[src/rtl/keypad_pkg.sv]
// Shared types and key decode for the keypad scanner.
package keypad_pkg;

   typedef enum logic [1:0] {
      ST_SCAN     = 2'd0,
      ST_DEBOUNCE = 2'd1,
      ST_HELD     = 2'd2
   } state_e;

   localparam logic [3:0] KEY_STOP = 4'hE;
   localparam logic [3:0] KEY_RUN  = 4'hF;

   // Map a (row, col) position to the hex value printed on the key.
   function automatic logic [3:0] key_decode(input logic [1:0] row, input logic [1:0] col);
      logic [3:0] code;
      code = 4'h0;
      case ({row, col})
         4'h0: code = 4'h1;
         4'h1: code = 4'h2;
         4'h2: code = 4'h3;
         4'h3: code = 4'hA;
         4'h4: code = 4'h4;
         4'h5: code = 4'h5;
         4'h6: code = 4'h6;
         4'h7: code = 4'hB;
         4'h8: code = 4'h7;
         4'h9: code = 4'h8;
         4'hA: code = 4'h9;
         4'hB: code = 4'hC;
         4'hC: code = 4'hE;
         4'hD: code = 4'h0;
         4'hE: code = 4'hF;
         4'hF: code = 4'hD;
         default: code = 4'h0;
      endcase
      return code;
   endfunction

endpackage

[src/rtl/keypad_digit_scan_sync.sv]
// Two-flop synchronizer; resets to all ones so idle pulled-up inputs read as released.
module sync_2ff #(
   parameter int WIDTH = 4
) (
   input  logic             clk,
   input  logic             reset_n,
   input  logic [WIDTH-1:0] din,
   output logic [WIDTH-1:0] dout
);

   logic [WIDTH-1:0] meta_q, meta_d;
   logic [WIDTH-1:0] sync_q, sync_d;

   // Next-state of the two synchronizer stages.
   always_comb begin
      meta_d = din;
      sync_d = meta_q;
   end

   // Synchronizer flops.
   always_ff @(posedge clk or negedge reset_n) begin
      if (!reset_n) begin
         meta_q <= '1;
         sync_q <= '1;
      end else begin
         meta_q <= meta_d;
         sync_q <= sync_d;
      end
   end

   assign dout = sync_q;

endmodule

[src/rtl/keypad_digit_scan.sv]
// 4x4 keypad scanner: column scan, press/release debounce and key decode
// into digit/load/en for the stepper driver.
//
// state       | meaning
// ------------+---------------------------------------------------------
// ST_SCAN     | rotate columns, look for exactly one low row
// ST_DEBOUNCE | column frozen, count consecutive matches of the candidate
// ST_HELD     | key acted on, column frozen, count consecutive all-high samples
module keypad_digit_scan
   import keypad_pkg::*;
#(
   parameter int SCAN_DIV       = 1024,
   parameter int DEBOUNCE_SCANS = 8
) (
   input  logic       clk,
   input  logic       reset_n,
   input  logic [3:0] rows,
   output logic [3:0] cols,
   output logic [3:0] digit,
   output logic       load,
   output logic       en
);

   localparam int DW = (SCAN_DIV > 1) ? $clog2(SCAN_DIV) : 1;
   localparam int CW = $clog2(DEBOUNCE_SCANS + 1);
   localparam logic [DW-1:0] DWELL_LAST = DW'(SCAN_DIV - 1);
   localparam logic [CW-1:0] CNT_DONE   = CW'(DEBOUNCE_SCANS);

   logic [3:0]    rows_sync;
   state_e        state_q, state_d;
   logic [1:0]    col_q, col_d;
   logic [DW-1:0] dwell_q, dwell_d;
   logic [CW-1:0] match_q, match_d;
   logic [CW-1:0] rel_q, rel_d;
   logic [1:0]    cand_row_q, cand_row_d;
   logic [3:0]    digit_q, digit_d;
   logic          load_q, load_d;
   logic          en_q, en_d;

   logic [3:0]    row_low;
   logic          one_low;
   logic [1:0]    row_idx;
   logic          sample;
   logic          cand_match;
   logic [CW-1:0] match_inc;
   logic [CW-1:0] rel_inc;
   logic [3:0]    code;

   sync_2ff #(.WIDTH(4)) u_rows_sync (
      .clk     (clk),
      .reset_n (reset_n),
      .din     (rows),
      .dout    (rows_sync)
   );

   // Classify the synced rows: which single row (if any) is pulled low.
   always_comb begin
      row_low = ~rows_sync;
      one_low = 1'b0;
      row_idx = 2'd0;
      case (row_low)
         4'b0001: begin one_low = 1'b1; row_idx = 2'd0; end
         4'b0010: begin one_low = 1'b1; row_idx = 2'd1; end
         4'b0100: begin one_low = 1'b1; row_idx = 2'd2; end
         4'b1000: begin one_low = 1'b1; row_idx = 2'd3; end
         default: begin one_low = 1'b0; row_idx = 2'd0; end
      endcase
   end

   // FSM, dwell/debounce counters and key actions.
   always_comb begin
      state_d    = state_q;
      col_d      = col_q;
      match_d    = match_q;
      rel_d      = rel_q;
      cand_row_d = cand_row_q;
      digit_d    = digit_q;
      load_d     = 1'b0;
      en_d       = en_q;

      // Column changes only happen at the sample point, so the free-running
      // wrap also restarts the dwell on every column change.
      sample     = (dwell_q == DWELL_LAST);
      dwell_d    = sample ? '0 : dwell_q + DW'(1);
      cand_match = (row_low == (4'b0001 << cand_row_q));
      match_inc  = match_q + CW'(1);
      rel_inc    = rel_q + CW'(1);
      code       = key_decode(cand_row_q, col_q);

      case (state_q)
         ST_SCAN: begin
            if (sample) begin
               if (one_low) begin
                  cand_row_d = row_idx;
                  match_d    = '0;
                  rel_d      = '0;
                  state_d    = ST_DEBOUNCE;
               end else begin
                  col_d = col_q + 2'd1;
               end
            end
         end
         ST_DEBOUNCE: begin
            if (sample) begin
               if (cand_match) begin
                  if (match_inc == CNT_DONE) begin
                     if (code <= 4'd9) begin
                        digit_d = code;
                        load_d  = 1'b1;
                     end else if (code == KEY_STOP) begin
                        en_d = 1'b0;
                     end else if (code == KEY_RUN) begin
                        en_d = 1'b1;
                     end
                     match_d = '0;
                     rel_d   = '0;
                     state_d = ST_HELD;
                  end else begin
                     match_d = match_inc;
                  end
               end else begin
                  match_d = '0;
                  rel_d   = '0;
                  col_d   = col_q + 2'd1;
                  state_d = ST_SCAN;
               end
            end
         end
         ST_HELD: begin
            if (sample) begin
               if (row_low == 4'b0000) begin
                  if (rel_inc == CNT_DONE) begin
                     match_d = '0;
                     rel_d   = '0;
                     col_d   = col_q + 2'd1;
                     state_d = ST_SCAN;
                  end else begin
                     rel_d = rel_inc;
                  end
               end else begin
                  rel_d = '0;
               end
            end
         end
         default: begin
            match_d = '0;
            rel_d   = '0;
            state_d = ST_SCAN;
         end
      endcase
   end

   // State and output registers.
   always_ff @(posedge clk or negedge reset_n) begin
      if (!reset_n) begin
         state_q    <= ST_SCAN;
         col_q      <= 2'd0;
         dwell_q    <= '0;
         match_q    <= '0;
         rel_q      <= '0;
         cand_row_q <= 2'd0;
         digit_q    <= 4'd0;
         load_q     <= 1'b0;
         en_q       <= 1'b0;
      end else begin
         state_q    <= state_d;
         col_q      <= col_d;
         dwell_q    <= dwell_d;
         match_q    <= match_d;
         rel_q      <= rel_d;
         cand_row_q <= cand_row_d;
         digit_q    <= digit_d;
         load_q     <= load_d;
         en_q       <= en_d;
      end
   end

   assign cols  = ~(4'b0001 << col_q);
   assign digit = digit_q;
   assign load  = load_q;
   assign en    = en_q;

endmodule
[config.mk]
export PLATFORM = ihp-sg13g2
export DESIGN_NAME = keypad_digit_scan
export DESIGN_NICKNAME = d
export VERILOG_FILES = /design/src/rtl/keypad_pkg.sv /design/src/rtl/keypad_digit_scan_sync.sv /design/src/rtl/keypad_digit_scan.sv
export SDC_FILE = /design/constraint.sdc
export NUM_CORES = 1
export LEC_CHECK = 0
export BUFFER_PORTS_ARGS = -buffer_cell sg13g2_buf_2
export CAP_MARGIN = 25
export CORE_MARGIN = 20
export CORE_UTILIZATION = 35
export DETAILED_ROUTE_END_ITERATION = 7
export PLACE_DENSITY = 0.56
export SYNTH_ARGS = -nofsm -noshare
export SYNTH_HDL_FRONTEND = slang
export SYNTH_SLANG_ARGS = --single-unit
[constraint.sdc]
create_clock -name clk -period 3.5 [get_ports clk]
set_input_delay 0.35 -clock clk [delete_from_list [all_inputs] [get_ports clk]]
set_output_delay 0.35 -clock clk [all_outputs]
set_load 0.02 [all_outputs]
# Yosys cells after proc, flatten, opt, wreduce, memory -nomap -nowiden
# Memories as Yosys holds them, arrays and structs flattened.
# Cells that the tools add are included.
dict set report totals {
  inputBits 6
  regBits 38
  elab_cells 98
  ram_bits 0
  latchBits 0
  mem_bits_ro 64
  n_memories 1
  output_inout_bits 10
}
dict set report classes {
  n_bitwise 3
  div 0
  shifts 2
  n_eq_ne 21
  n_reduce_logical 12
  mux 43
  addsub 4
  order_cmp 1
  n_mul 0
}
# memory depth word_bits read_ports rd_ports_with_merged_regs write_ports line
set mem_list {}
lappend mem_list {{(no name shown)} 16 4 1 0 0 keypad_pkg.sv:17} ;# case ({row, col})
# op n
set ops {}
lappend ops {{$mux 4} 14}
lappend ops {{$mux 2} 15}
lappend ops {{$pmux 4 s3} 2}
lappend ops {{$eq 4x4->1 const B} 5}
lappend ops {{$pmux 2 s3} 3}
lappend ops {{$ne 2x2->1 const B} 8}
lappend ops {{$reduce_and 6->1} 2}
lappend ops {{$add 10x1->10 const B} 1}
lappend ops {{$eq 10x10->1 const B} 1}
lappend ops {{$mux 10} 1}
lappend ops {{$reduce_and 5->1} 2}
lappend ops {{$add 4x1->4 const B} 2}
lappend ops {{$mux 1} 8}
lappend ops {{$not 4->4} 2}
lappend ops {{$reduce_and 8->1} 1}
lappend ops {{$shl 1x2->4 const A} 2}
lappend ops {{$reduce_and 7->1} 1}
lappend ops {{$eq 4x1->1 const B} 1}
lappend ops {{$eq 4x2->1 const B} 1}
lappend ops {{$eq 4x3->1 const B} 1}
lappend ops {{$eq 4x4->1} 1}
lappend ops {{$le 4x4->1 const B} 1}
lappend ops {{$logic_not 4->1} 1}
lappend ops {{$reduce_or 4->1} 1}
lappend ops {{9 further kinds} 9}

# Depth between registers and ports, before layout
# Gate-level depths: netlist of the first run.
dict set report logic_depth {
  depth_word 7
  depth_mapped 7
  mapped_depth_nobuf 6
}

# Hierarchy
# Synthesis of the first run repeated with hierarchy kept, for this count alone.
dict set report hier_totals {
  cells_unflattened 204
  hier_area_um2 3431.0
}
# module seq_area_each_um2 area_per_inst_um2 instances cells_per_inst
set modules_own_cells {}
lappend modules_own_cells {keypad_digit_scan 1469.7 2981.0 1 188}
lappend modules_own_cells {sync_2ff 391.9 450.0 1 16}

# Worst setup path after synthesis of the first run
# OpenSTA, ideal clock, no wires.
dict set report synth_timing {
  path_kind {register to register}
  start {reg u_rows_sync.sync_q[2] (netlist: u_rows_sync.dout[2])}
  end {reg digit_q[0] (netlist: digit[0])}
  slack_ps 2133
  path_stages_with_launch 8
  t_arrival_ps 1245
  n_path_buf 1
  t_required_ps 3378
  setup_ps 122
  cell_sequence {dfrbpq_1 nor2b_1 and3_1 a221oi_1 buf_1 nand2b_1 nor4_2 mux2_1}
}
dict set report synth_via {
  elab_chain_len 3
}
# element line
set synth_lines {}
lappend synth_lines {{from (decl)} keypad_digit_scan_sync.sv:12} ;# logic [WIDTH-1:0] sync_q, sync_d;
lappend synth_lines {{from (signal assigned)} keypad_digit_scan_sync.sv:27} ;# sync_q <= sync_d;
lappend synth_lines {{$not 4->4} keypad_digit_scan.sv:58} ;# row_low = ~rows_sync;
lappend synth_lines {{$eq 4x4->1} keypad_digit_scan.sv:85} ;# cand_match = (row_low == (4'b0001 << cand_row_q));
lappend synth_lines {{$reduce_and 5->1 (no line)} n/a}
lappend synth_lines {{to (signal assigned)} keypad_digit_scan.sv:172} ;# digit_q <= digit_d;
lappend synth_lines {{to (decl)} keypad_digit_scan.sv:36} ;# logic [3:0] digit_q, digit_d;
# Every way passes these cells.
# A chain may end at the register's enable or synchronous reset.

# Final worst setup path of the first run
dict set report layout_timing {
  start {reg dwell_q[0]}
  end {reg digit_q[1] (netlist: digit[1])}
}
dict set report layout_via {
  elab_chain_len 2
}
# element line
set layout_lines {}
lappend layout_lines {{from (decl)} keypad_digit_scan.sv:32} ;# logic [DW-1:0] dwell_q, dwell_d;
lappend layout_lines {{from (signal assigned)} keypad_digit_scan.sv:168} ;# dwell_q <= dwell_d;
lappend layout_lines {{$eq 10x10->1} keypad_digit_scan.sv:83} ;# sample = (dwell_q == DWELL_LAST);
lappend layout_lines {{$reduce_and 5->1 (no line)} n/a}
# Every way passes these cells.

==> summary.txt, run 1 <==
Global routing
  • Initial antenna violation count: 0
  • Largest net degree at the start of global routing: 9
  • Global route overflow: 0
  • Vias in the first global route: 1367
  • First-pass GRT wire length: 8.10 mm
  • GRT Total Usage: 3.75%

Run
  • Max-Cap Viols: 0

Layout
  • Fraction of layout instances using a drive strength above 1: 12.2%
  • Filler Cell Count: 576
  • Final net count: 228
  • Antenna fix cells: 0
  • Area grow syn2layout: 8.75%

STA
  • Final hold slack: 0.190 ns
  • Final Cycle Share: 44.1%
  • Slew Viols, Final: 0
  • Final setup violating endpoints: 0
  • Achievable frequency: 648 MHz
  • RSZ-0062 raised after global routing: no
  • Worst-margin pin slew: 0.443 ns
  • Max_slew headroom: 82.3%
  • Skew final: 0.00766 ns
  • Final Hold Fails: 0
  • Setup TNS: 0 ns
  • Max-fanout violation count: 0
  • Tmin final: 1.54 ns

Min path
  • Worst Hold Class: register to register
  • Hold Crit Start: u_rows_sync.meta_q[0]

Clock network
  • Clock Tree Buf Depth: 2
  • TritonCTS Buffers: 9
  • CTS Sinks: 38
  • CTS-repair resized insts: 0
  • Htree depth: 3
  • Setup Buffers After CTS: 0
  • Hold_buf cts: 0
  • CTS tree: built
  • Clock Pin Slew Worst Setup and Hold Paths: 0.04 ns
  • Clock insertion delay at the later pin of the skew report: 0.23 ns
  • Root Buffer: buf_4

Setup path
  • Critical path class: register to register
  • Most frequent CP cell: nand3_1
  • End point of the critical path: digit[1]
  • CP Launch Point: dwell_q[0]
  • Worst Path Arrival: 1.65 ns
  • Endpoint class of the critical path: register
  • WP buf/inv: 0
  • Largest stage delay, worst path: 0.28 ns
  • Crit-path slowest cell: nor4_2
  • CP max FO: 6
  • R2r setup slk: 1.96 ns
  • R2R Path End: digit[1]
  • RR Startpoint: dwell_q[0]
  • Crit-path leading delay family: simple AND/OR/NAND/NOR gates
  • Worst r2r path cells: 6
  • Worst Setup Start Kind: register
  • Crit path cell chain: and4_2 -> nand3_1 -> nor2_2 -> nand3_1 -> nor4_2 -> mux2_1
  • Worst Path Required: 3.61 ns
  • CP Depth: 6

Placement
  • RD Place Congestion: 0.474
  • Detailed Place HPWL: 3.52 mm
  • I/O Buffers: 15

Yosys
  • Simple-gate share of the synthesized area: 22.4%
  • Post-synthesis compound-gate area fraction: 10.5%
  • Syn Nets: 199
  • Syn_area_per_cell: 17.6 sq um
  • YS warnings: 1
  • Multiplexer share of the synthesized area: 3.20%
  • Library cells used by synthesis: 29
  • Largest family of logic cells by synthesized area: simple AND/OR/NAND/NOR gates
  • Area of the mapped netlist: 0.00340 sq mm
  • Syn Inst Count: 193
  • Post-synthesis register bit count: 38
  • Main synth FF type: dfrbpq_1
  • Xor and xnor fraction of the mapped netlist area: 5.98%
  • Sequential cell area fraction in the yosys report: 54.7%

Routing
  • Total number of vias: 1312
  • First drt pass iteration count: 4
  • Post-DRT Antenna Nets: 0
  • DRC errors left: 0
  • WL per Instance: 21.5 microns
  • Via-to-Cell Ratio: 5.91
  • Total Wirelength: 4.77 mm
  • Detailed Route Iter0 Violations: 47

Pwr
  • Power Total: 0.791 mW
  • Pwr dens: 214 mW/mm^2
  • Pleak: 365 nW
  • VDD IR max: 1.88 mV

Floorplan
  • Core Region: 0.00930 sq mm
  • IO Pins: 16
  • Initial Util: 36.6%
  • Die W: 139 microns
  • Full die area: 0.0192 sq mm
  • Chip height: 139 microns
  • Tap Cells: 0
  • Rows: 25

Run status
  • Status: complete, no violations
-- cell usage after synthesis, types with 4 or more instances --
library cell | count | share of area, %
nand2_1 | 14 | 3.0
dfrbpq_1 | 38 | 55
nand3_1 | 7 | 1.9
or2_1 | 4 | 1.1
nor3_1 | 8 | 2.1
xnor2_1 | 8 | 3.4
inv_1 | 13 | 2.1
nand2b_1 | 9 | 2.4
nor2_1 | 8 | 1.7
o21ai_1 | 18 | 4.8
a21o_1 | 5 | 1.9
and2_1 | 5 | 1.3
xor2_1 | 6 | 2.6
mux2_1 | 6 | 3.2
nor2b_1 | 8 | 2.1
buf_1 | 4 | 0.85
a21oi_1 | 10 | 2.7
nor4_1 | 4 | 1.3
-- cell usage in the layout, fill, tap and decap left out --
cell type | Yosys | routed
and2_1 | 5 | 5
xor2_1 | 6 | 6
nand4_1 | 3 | 3
nor2_2 | 1 | 1
nor4_1 | 4 | 4
nor2b_1 | 8 | 8
nand3b_1 | 3 | 3
mux2_1 | 6 | 6
or3_1 | 3 | 3
nand3_1 | 7 | 7
a21oi_1 | 10 | 10
xnor2_1 | 8 | 8
nor3_1 | 8 | 8
buf_1 | 4 | 8
nand2_1 | 14 | 14
a221oi_1 | 2 | 2
a22oi_1 | 1 | 1
inv_1 | 13 | 15
and4_2 | 1 | 1
dfrbpq_1 | 38 | 38
buf_4 | 0 | 9
or2_1 | 4 | 4
a21o_1 | 5 | 5
nor4_2 | 1 | 1
and4_1 | 1 | 1
nand2b_1 | 9 | 9
nor2_1 | 8 | 8
o21ai_1 | 18 | 18
and3_1 | 1 | 1
buf_2 | 1 | 15
-- cells by family (layout without fill, tap and decap cells) --
group,Yosys count,in the layout
muxes,6,6
xor gates and xnor gates,14,14
buffers and inverters,18,47
DFF,38,38
and+or+nand+nor,81,81
AOI/OAI and AO/OA,36,36
-- where the power goes --
| part | total (mW) | switching (mW) | internal (mW) |
|---|---|---|---|
| Combinational | 0.0159 | 0.00983 | 0.00605 |
| Clock | 0.190 | 0.0935 | 0.0957 |
| Sequential | 0.586 | 0.00282 | 0.583 |
| Total | 0.791 | 0.106 | 0.685 |
-- worst min-delay path by stage --
stage               slack, ns  depth (start not counted)                   to
global route             0.19                          0  u_rows_sync.dout[2]
detailed placement       0.18                          0  u_rows_sync.dout[0]
global placement         0.18                          0  u_rows_sync.dout[0]
finish                   0.19                          0  u_rows_sync.dout[0]
floorplan                0.18                          0  u_rows_sync.dout[0]
CTS                      0.19                          0  u_rows_sync.dout[0]
-- final cells by class --
cell class,instances,area [sq um],share of cell area [%]
Clock buffer,9,131,3.53
Clock inverter,2,10.9,0.294
Inverter,13,70.8,1.91
Multi-Input combinational cell,137,1430,38.7
Sequential cell,38,1860,50.3
Timing Repair Buffer,23,194,5.25
-- layer usage --
| metal | global-route usage (%) | wire [microns] | vias to the layer above |
|---|---|---|---|
| Metal1 | - | - | 749 |
| Metal2 | 9.20 | 2510 | 553 |
| Metal3 | 6.15 | 2180 | 10 |
| Metal4 | 0 | 79 | 0 |
| Metal5 | 0 | 0 | - |
-- sequential cells by signal, indices dropped and copies added (netlist names) --
signal	flops
u_rows_sync.meta_q	4
rel_q	4
dwell_q	10
digit	4
load	1
u_rows_sync.dout	4
col_q	2
cand_row_q	2
match_q	4
state_q	2
en	1
-- per-stage QoR --
stage | worst slack [ns] | instance area, sq um | util [%] | cells
after detailed placement | 1.93 | 3560 | 38.2 | 211
after global placement | 1.96 | 3560 | 38.2 | 211
after floorplan | 2.13 | 3400 | - | 193
final | 1.96 | 3700 | 39.8 | 222
after global routing | 1.77 | 3700 | 39.8 | 222
after CTS | 1.92 | 3700 | 39.8 | 222
No activity file was read; power rests on OpenSTA's default activity.
==> run 2, diff against run 1 <==
Clock period 3.5 ns to 1.6 ns, I/O delays scaled along.
==> run 2 against run 1 <==
  * Sequential power is 120% higher
  * Critical path depth is 1 higher
  * Cell area rose by 1.2%
  * Total power rose by 120%
  * Utilization rose by 0.49 points
  * First-iteration DRC count up 6.4%
  * Clock power rose by 120%
  * Worst setup slack got worse by 1.8 ns
  * Global-route usage about the same
  * Sequential share of layout area decreased by 0.61 points
  * Worst hold slack worse by 0.15 ns
  * Non-clock buffer count up 6
  * Critical endpoint is now col_q[0]
==> summary.txt, run 2 (synthesis results as in run 1) <==
Floorplan
  • Initial Util: 36.6% (unchanged)
  • Full die area: 0.0192 sq mm (unchanged)
  • Rows: 25 (unchanged)
  • Core Region: 0.00930 sq mm (unchanged)
  • Die W: 139 microns (unchanged)
  • Tap Cells: 0 (unchanged)
  • IO Pins: 16 (unchanged)
  • Chip height: 139 microns (unchanged)

Global routing
  • Vias in the first global route: 1378 (was 1367)
  • GRT Total Usage: 3.74% (was 3.75%)
  • Largest net degree at the start of global routing: 9 (unchanged)
  • First-pass GRT wire length: 8.05 mm (was 8.10 mm)
  • Initial antenna violation count: 0 (unchanged)
  • Global route overflow: 0 (unchanged)

STA
  • Max_slew headroom: 87.2% (was 82.3%)
  • Final setup violating endpoints: 0 (unchanged)
  • Max-fanout violation count: 0 (unchanged)
  • Final Cycle Share: 89.5% (was 44.1%)
  • Slew Viols, Final: 0 (unchanged)
  • RSZ-0062 raised after global routing: no (unchanged)
  • Final Hold Fails: 0 (unchanged)
  • Achievable frequency: 698 MHz (was 648 MHz)
  • Setup TNS: 0 ns (unchanged)
  • Tmin final: 1.43 ns (was 1.54 ns)
  • Skew final: 0.00701 ns (was 0.00766 ns)
  • Worst-margin pin slew: 0.322 ns (was 0.443 ns)

Routing
  • Total number of vias: 1312 (unchanged)
  • First drt pass iteration count: 4 (unchanged)
  • Via-to-Cell Ratio: 5.75 (was 5.91)
  • DRC errors left: 0 (unchanged)
  • Total Wirelength: 4.84 mm (was 4.77 mm)
  • Detailed Route Iter0 Violations: 50 (was 47)
  • WL per Instance: 21.2 microns (was 21.5 microns)
  • Post-DRT Antenna Nets: 0 (unchanged)

Clock network
  • Hold_buf cts: 0 (unchanged)
  • CTS Sinks: 38 (unchanged)
  • Clock Tree Buf Depth: 2 (unchanged)
  • Clock insertion delay at the later pin of the skew report: 0.23 ns (about the same)
  • Clock Pin Slew Worst Setup and Hold Paths: 0.04 ns (about the same)
  • Root Buffer: buf_4 (unchanged)
  • TritonCTS Buffers: 9 (unchanged)
  • CTS tree: built (unchanged)
  • Htree depth: 3 (unchanged)

Setup path
  • Worst Path Required: 1.70 ns (was 3.61 ns)
  • Worst Setup Start Kind: register (unchanged)
  • Endpoint class of the critical path: register (unchanged)
  • Critical path class: register to register (unchanged)
  • Largest stage delay, worst path: 0.22 ns (was 0.28 ns)
  • Crit-path slowest cell: dfrbpq_1 (was nor4_2)
  • Crit path cell chain: and4_2 -> nand3_1 -> nor2_2 -> nand3_1 -> buf_1 -> nor4_1 -> xor2_1 (was and4_2 -> nand3_1 -> nor2_2 -> nand3_1 -> nor4_2 -> mux2_1)
  • CP max FO: 5 (was 6)
  • WP buf/inv: 1 (was 0)
  • Worst Path Arrival: 1.54 ns (was 1.65 ns)
  • Most frequent CP cell: nand3_1 (unchanged)
  • Crit-path leading delay family: simple AND/OR/NAND/NOR gates (unchanged)

Layout
  • Filler Cell Count: 593 (was 576)
  • Reg area: 0.00186 sq mm (unchanged)
  • Final net count: 234 (was 228)
  • Antenna fix cells: 0 (unchanged)
  • Area grow syn2layout: 10.1% (was 8.75%)
  • Max reg flops: 10 (unchanged)
  • Fraction of layout instances using a drive strength above 1: 12.3% (was 12.2%)
  • Multi-input gate area: 0.00143 sq mm (unchanged)
  • Finished Cell Area: 0.00374 sq mm (was 0.00370 sq mm)
  • Commonest cells after routing, fill and taps aside: dfrbpq_1 (38), o21ai_1 (18), buf_2 (16), inv_1 (15), nand2_1 (14) (was dfrbpq_1 (38), o21ai_1 (18), inv_1 (15), buf_2 (15), nand2_1 (14))
  • Commonest non-fill, non-tap cell in the layout: dfrbpq_1 (unchanged)
  • Biggest register: dwell_q (unchanged)

Placement
  • RD Place Congestion: 0.473 (was 0.474)
  • Placed instance area: 0.00359 sq mm (was 0.00356 sq mm)
  • Detailed Place HPWL: 3.70 mm (was 3.52 mm)
  • I/O Buffers: 15 (unchanged)

Pwr
  • Comb pwr share: 2.1% (was 2.0%)
  • Clock power share: 24.0% (about the same)
  • Sw Share: 13.5% (was 13.4%)
  • Pwr dens: 463 mW/mm^2 (was 214 mW/mm^2)
  • Internal power: 1.50 mW (was 0.685 mW)
  • Part of the power in registers: 74.0% (about the same)
  • NetSw: 0.234 mW (was 0.106 mW)
  • VDD IR max: 4.06 mV (was 1.88 mV)
  • Pleak: 359 nW (was 365 nW)

Run
  • Max-Cap Viols: 0 (unchanged)

Run status
  • Status: complete, no violations (unchanged)

Min path
  • Worst Hold Class: primary input to register (was register to register)
[run 2: cell types whose count changed in the layout (fill, tap and decap cells not counted), sizes merged]
cell,previous run,this run
buf,32,38
[run 2: final timing paths]
check                                   endpoint  depth (start not counted)                   from  slack (ns)
setup / recovery                        col_q[0]                          7             dwell_q[0]        0.17
hold / removal             u_rows_sync.meta_q[1]                          2                rows[1]        0.04
setup reg to reg                        col_q[0]                          7             dwell_q[0]        0.17
hold reg to reg              u_rows_sync.dout[3]                          0  u_rows_sync.meta_q[3]        0.19
max in group asynchronous    u_rows_sync.dout[1]                          2                reset_n        1.13
min in group asynchronous             dwell_q[6]                          1                reset_n        0.18
[run 2: power by group through the flow]
stage	Combinational [mW]	Sequential (mW)	Clock (mW)
finish	0.0360	1.28	0.415
global route	0.0401	1.28	0.463
CTS	0.0366	1.28	0.431
detailed placement	0.0368	1.30	0
global placement	0.0363	1.30	0
floorplan	0.0151	1.30	0
[run 2: worst register-to-register path, stage by stage, from the launching register on]
cell      delay [ns]
dfrbpq_1        0.22
and4_2          0.21
nand3_1         0.14
nor2_2          0.11
nand3_1         0.17
buf_1           0.14
nor4_1          0.19
xor2_1          0.14
[run 2: layer usage]
layer | wire (microns) | part of all wire [%] | GRT usage [%]
Metal2 | 2580 | 53 | 8.94
Metal3 | 2240 | 46 | 6.33
Metal4 | 23 | 0.48 | 0
Metal5 | 0 | 0 | 0
[run 2: final cells by class]
type                    instances  share of cell area [%]
clock buffers                   9                    3.49
clock inverters                 2                   0.291
inverters                      13                    1.89
flip-flops and latches         38                    49.7
multi-input cells             137                    38.2
repair buffers                 29                    6.40
[run 2: through the flow]
step / total power [mW] / utilization [%] / instances / hold slack [ns] / setup slack (ns)
floorplan: 1.31 / - / 193 / 0.184 / 0.233
global placement: 1.33 / 38.6 / 216 / 0.185 / 0.187
detailed placement: 1.33 / 38.6 / 216 / 0.184 / 0.137
CTS: 1.75 / 40.2 / 227 / 0.0294 / 0.134
global route: 1.78 / 40.3 / 228 / 0.0198 / 0.0427
finish: 1.73 / 40.3 / 228 / 0.0394 / 0.168
[run 2: what timing repair did]
action                     CTS  global route
setup endpoints to repair    0             2
gates resized for setup      0             0
setup buffers                0             1
hold endpoints to repair     0             0
==> run 3, diff against run 2 <==
Settings changed: ABC_AREA from default to 1, PLACE_DENSITY 0.56 to 0.57.
==> run 3 against run 2 <==
  * Sequential power is essentially flat
  * Synthesized cell count up 8.8%
  * Cell count up 8.3%
  * Combinational power about the same
  * Clock power is essentially flat
  * Sequential cell count is the same
  * Global-route usage up 0.052 points
  * First-iteration DRC count shrank 10%
  * Largest power group unchanged
  * Highest routed layer unchanged
==> summary.txt, run 3 <==
Run status
  • Status: complete, no violations (unchanged)

STA
  • Slew Viols, Final: 0 (unchanged)
  • Final Hold Fails: 0 (unchanged)
  • Tmin final: 1.47 ns (was 1.43 ns)
  • Max_slew headroom: 90.4% (was 87.2%)
  • Setup WS post-layout: 0.134 ns (was 0.168 ns)
  • Final setup violating endpoints: 0 (unchanged)
  • Worst-margin pin slew: 0.242 ns (was 0.322 ns)
  • Skew final: 0.00666 ns (was 0.00701 ns)
  • Achievable frequency: 682 MHz (was 698 MHz)
  • Final Cycle Share: 91.6% (was 89.5%)
  • Max-fanout violation count: 0 (unchanged)

Setup path
  • Critical path class: register to register (unchanged)
  • Largest stage delay, worst path: 0.20 ns (was 0.22 ns)
  • CP Launch Point: dwell_q[1] (was dwell_q[0])
  • R2r setup slk: 0.13 ns (was 0.17 ns)
  • Crit path cell chain: nand2_2 -> nor3_2 -> nand3_1 -> nor3_2 -> nand3_1 -> buf_4 -> buf_1 -> a21oi_1 -> nand2_1 -> xnor2_1 (was and4_2 -> nand3_1 -> nor2_2 -> nand3_1 -> buf_1 -> nor4_1 -> xor2_1)
  • CP max FO: 4 (was 5)
  • Worst r2r path cells: 10 (was 7)
  • RR Startpoint: dwell_q[1] (was dwell_q[0])
  • R2R Path End: col_q[0] (unchanged)
  • Crit-path slowest cell: dfrbpq_1 (unchanged)
  • Worst Path Required: 1.71 ns (was 1.70 ns)
  • Worst Path Arrival: 1.57 ns (was 1.54 ns)
  • Endpoint class of the critical path: register (unchanged)
  • Worst Setup Start Kind: register (unchanged)
  • End point of the critical path: col_q[0] (unchanged)

Floorplan
  • Core Region: 0.00880 sq mm (was 0.00930 sq mm)
  • Rows: 24 (was 25)
  • Tap Cells: 0 (unchanged)
  • Initial Util: 37.6% (was 36.6%)
  • IO Pins: 16 (unchanged)
  • Chip height: 137 microns (was 139 microns)
  • Die W: 137 microns (was 139 microns)
  • Full die area: 0.0188 sq mm (was 0.0192 sq mm)

Pwr
  • Pleak: 331 nW (was 359 nW)
  • Internal power: 1.50 mW (about the same)
  • VDD IR max: 3.51 mV (was 4.06 mV)
  • Part of the power in registers: 73.9% (was 74.0%)
  • NetSw: 0.235 mW (was 0.234 mW)
  • Pwr dens: 471 mW/mm^2 (was 463 mW/mm^2)
  • Clock power share: 24.1% (was 24.0%)
  • Comb pwr share: 2.1% (about the same)
  • Sw Share: 13.5% (about the same)

Global routing
  • Initial antenna violation count: 0 (unchanged)
  • Global-route Metal3 utilization: 6.62% (was 6.33%)
  • Grt Metal4 use: 0% (unchanged)
  • GRT Total Usage: 3.79% (was 3.74%)
  • Largest net degree at the start of global routing: 9 (unchanged)
  • First-pass GRT wire length: 7.92 mm (was 8.05 mm)
  • Vias in the first global route: 1444 (was 1378)
  • Grt Metal2 use: 8.79% (was 8.94%)
  • Global route overflow: 0 (unchanged)
  • Peak-usage layer in the global routing report: Metal2 (unchanged)

Routing
  • Detailed Route Iter0 Violations: 45 (was 50)
  • DRC errors left: 0 (unchanged)
  • Post-DRT Antenna Nets: 0 (unchanged)
  • Via-to-Cell Ratio: 5.48 (was 5.75)
  • Total number of vias: 1353 (was 1312)
  • Total Wirelength: 4.71 mm (was 4.84 mm)
  • First drt pass iteration count: 4 (unchanged)
  • WL per Instance: 19.1 microns (was 21.2 microns)

Clock network
  • Root Buffer: buf_4 (unchanged)
  • Hold_buf cts: 0 (unchanged)
  • Htree depth: 3 (unchanged)
  • Clock insertion delay at the later pin of the skew report: 0.23 ns (about the same)
  • TritonCTS Buffers: 9 (unchanged)
  • CTS tree: built (unchanged)
  • Clock Pin Slew Worst Setup and Hold Paths: 0.04 ns (about the same)
  • CTS Sinks: 38 (unchanged)
  • Clock Tree Buf Depth: 2 (unchanged)

Layout
  • Commonest cells after routing, fill and taps aside: nand2_1 (41), dfrbpq_1 (36), inv_1 (33), nor2_1 (19), o21ai_1 (18) (was dfrbpq_1 (38), o21ai_1 (18), buf_2 (16), inv_1 (15), nand2_1 (14))
  • Commonest non-fill, non-tap cell in the layout: nand2_1 (was dfrbpq_1)
  • Area grow syn2layout: 11.4% (was 10.1%)
  • Final net count: 253 (was 234)
  • Biggest register: dwell_q (unchanged)
  • Fraction of layout instances using a drive strength above 1: 15.8% (was 12.3%)
  • Finished Cell Area: 0.00368 sq mm (was 0.00374 sq mm)
  • Multi-input gate area: 0.00126 sq mm (was 0.00143 sq mm)
  • Reg area: 0.00187 sq mm (was 0.00186 sq mm)
  • Filler Cell Count: 569 (was 593)
  • Max reg flops: 10 (unchanged)
  • Antenna fix cells: 0 (unchanged)

Yosys
  • Post-synthesis register bit count: 38 (unchanged)
  • Top cells by area, synth: dfrbpq_1 (56%), nand2_1 (9.4%), inv_1 (5.1%), o21ai_1 (4.9%), nor2_1 (4.2%) (was dfrbpq_1 (55%), o21ai_1 (4.8%), xnor2_1 (3.4%), mux2_1 (3.2%), nand2_1 (3.0%))
  • Syn_area_per_cell: 15.7 sq um (was 17.6 sq um)
  • Sequential cell area fraction in the yosys report: 56.3% (was 54.7%)
  • Area leader, netlist: dfrbpq_1 (unchanged)
  • Most common cell in the netlist: nand2_1 (was dfrbpq_1)
  • Library cells used by synthesis: 21 (was 29)
  • Multiplexer share of the synthesized area: 1.65% (was 3.20%)
  • YS warnings: 1 (unchanged)
  • Area of the mapped netlist: 0.00330 sq mm (was 0.00340 sq mm)
  • Post-synthesis compound-gate area fraction: 8.84% (was 10.5%)
  • Syn Nets: 216 (was 199)
  • Syn Inst Count: 210 (was 193)
  • Synth top area share: 56.3% (was 54.7%)
  • Main synth FF type: dfrbpq_1 (unchanged)
  • Simple-gate share of the synthesized area: 23.7% (was 22.4%)
  • Largest family of logic cells by synthesized area: simple AND/OR/NAND/NOR gates (unchanged)
  • Post-synth top cells: nand2_1 (43), dfrbpq_1 (38), inv_1 (31) (was dfrbpq_1 (38), o21ai_1 (18), nand2_1 (14))
  • Xor and xnor fraction of the mapped netlist area: 3.51% (was 5.98%)

Run
  • Max-Cap Viols: 0 (unchanged)

Placement
  • Setup WS pre-CTS: 0.0706 ns (was 0.137 ns)
  • Placed instance area: 0.00349 sq mm (was 0.00359 sq mm)
  • Detailed Place HPWL: 3.64 mm (was 3.70 mm)
  • I/O Buffers: 15 (unchanged)
  • RD Place Congestion: 0.501 (was 0.473)

Min path
  • Worst Hold Class: primary input to register (unchanged)
run 3: changes by cell type in the layout (fill, tap and decap cells not counted), moves of 4 or more:
cell      delta
nand2_2      +5
nand2b_1     -6
inv_1       +18
nand3_1      +4
a21o_1       -5
and2_1       -5
nor3_1       -4
nand2_1     +27
nor2_1      +11
run 3: area by class of cell:
type | count | share of cell area, %
multi-input combinational | 138 | 34.2
inverter | 32 | 4.78
timing repair buffer | 28 | 6.51
clock inverter | 2 | 0.296
sequential | 38 | 50.7
clock buffer | 9 | 3.55
run 3: routing by layer:
metal	routed length [microns]	vias to the layer above	share of wire, %
Metal1	-	775	-
Metal2	2480	574	53
Metal3	2200	4	47
Metal4	36	0	0.76
Metal5	0	-	0
run 3: power by group through the flow:
stage / clock network, mW / logic (mW) / registers (mW)
after floorplan: 0 / 0.0150 / 1.29
after global placement: 0 / 0.0364 / 1.29
after detailed placement: 0 / 0.0364 / 1.29
after CTS: 0.434 / 0.0366 / 1.28
after global routing: 0.471 / 0.0407 / 1.28
final: 0.417 / 0.0361 / 1.28
run 3: critical path, delay by kind of cell, from the launching register on:
| kind | cells | cell delay [ns] |
|---|---|---|
| AOI/OAI and AO/OA | 1 | 0.11 |
| xor gates and xnor gates | 1 | 0.10 |
| buffers and inverters | 2 | 0.20 |
| DFF | 1 | 0.20 |
| and+or+nand+nor | 6 | 0.75 |
run 3: kinds of logic after synthesis:
logic type,count (synthesis)
buffers and inverters,34
XOR/XNOR,8
AO/OA/AOI/OAI,31
AND/OR/NAND/NOR,96
multiplexers,3
flip-flops,38
run 3: timing repair:
| action | 4_1_cts | 5_1_grt |
|---|---|---|
| resized for setup | 0 | 6 |
| endpoints found under the setup margin | 0 | 17 |
| setup buffers | 0 | 3 |
run 3: worst min path at each step:
stage	from	slack, ns	endpoint	depth (start not counted)
2_1_floorplan	u_rows_sync.meta_q[0]	0.18	u_rows_sync.dout[0]	0
3_3_place_gp	u_rows_sync.meta_q[2]	0.18	u_rows_sync.dout[2]	0
3_5_place_dp	u_rows_sync.meta_q[1]	0.18	u_rows_sync.dout[1]	0
4_1_cts	rows[1]	0.02	u_rows_sync.meta_q[1]	2
5_1_grt	rows[2]	0.01	u_rows_sync.meta_q[2]	2
6_report	rows[1]	0.04	u_rows_sync.meta_q[1]	2
run 3: per-stage QoR:
step	power [mW]	util [%]	TNS, ns	hold slack, ns	std cells
floorplan	1.31	-	0	0.184	210
global placement	1.33	39.7	0	0.184	233
detailed placement	1.33	39.7	0	0.184	233
CTS	1.75	41.3	0	0.0241	244
global route	1.79	41.8	-0.00555	0.0102	247
finish	1.73	41.8	0	0.0369	247
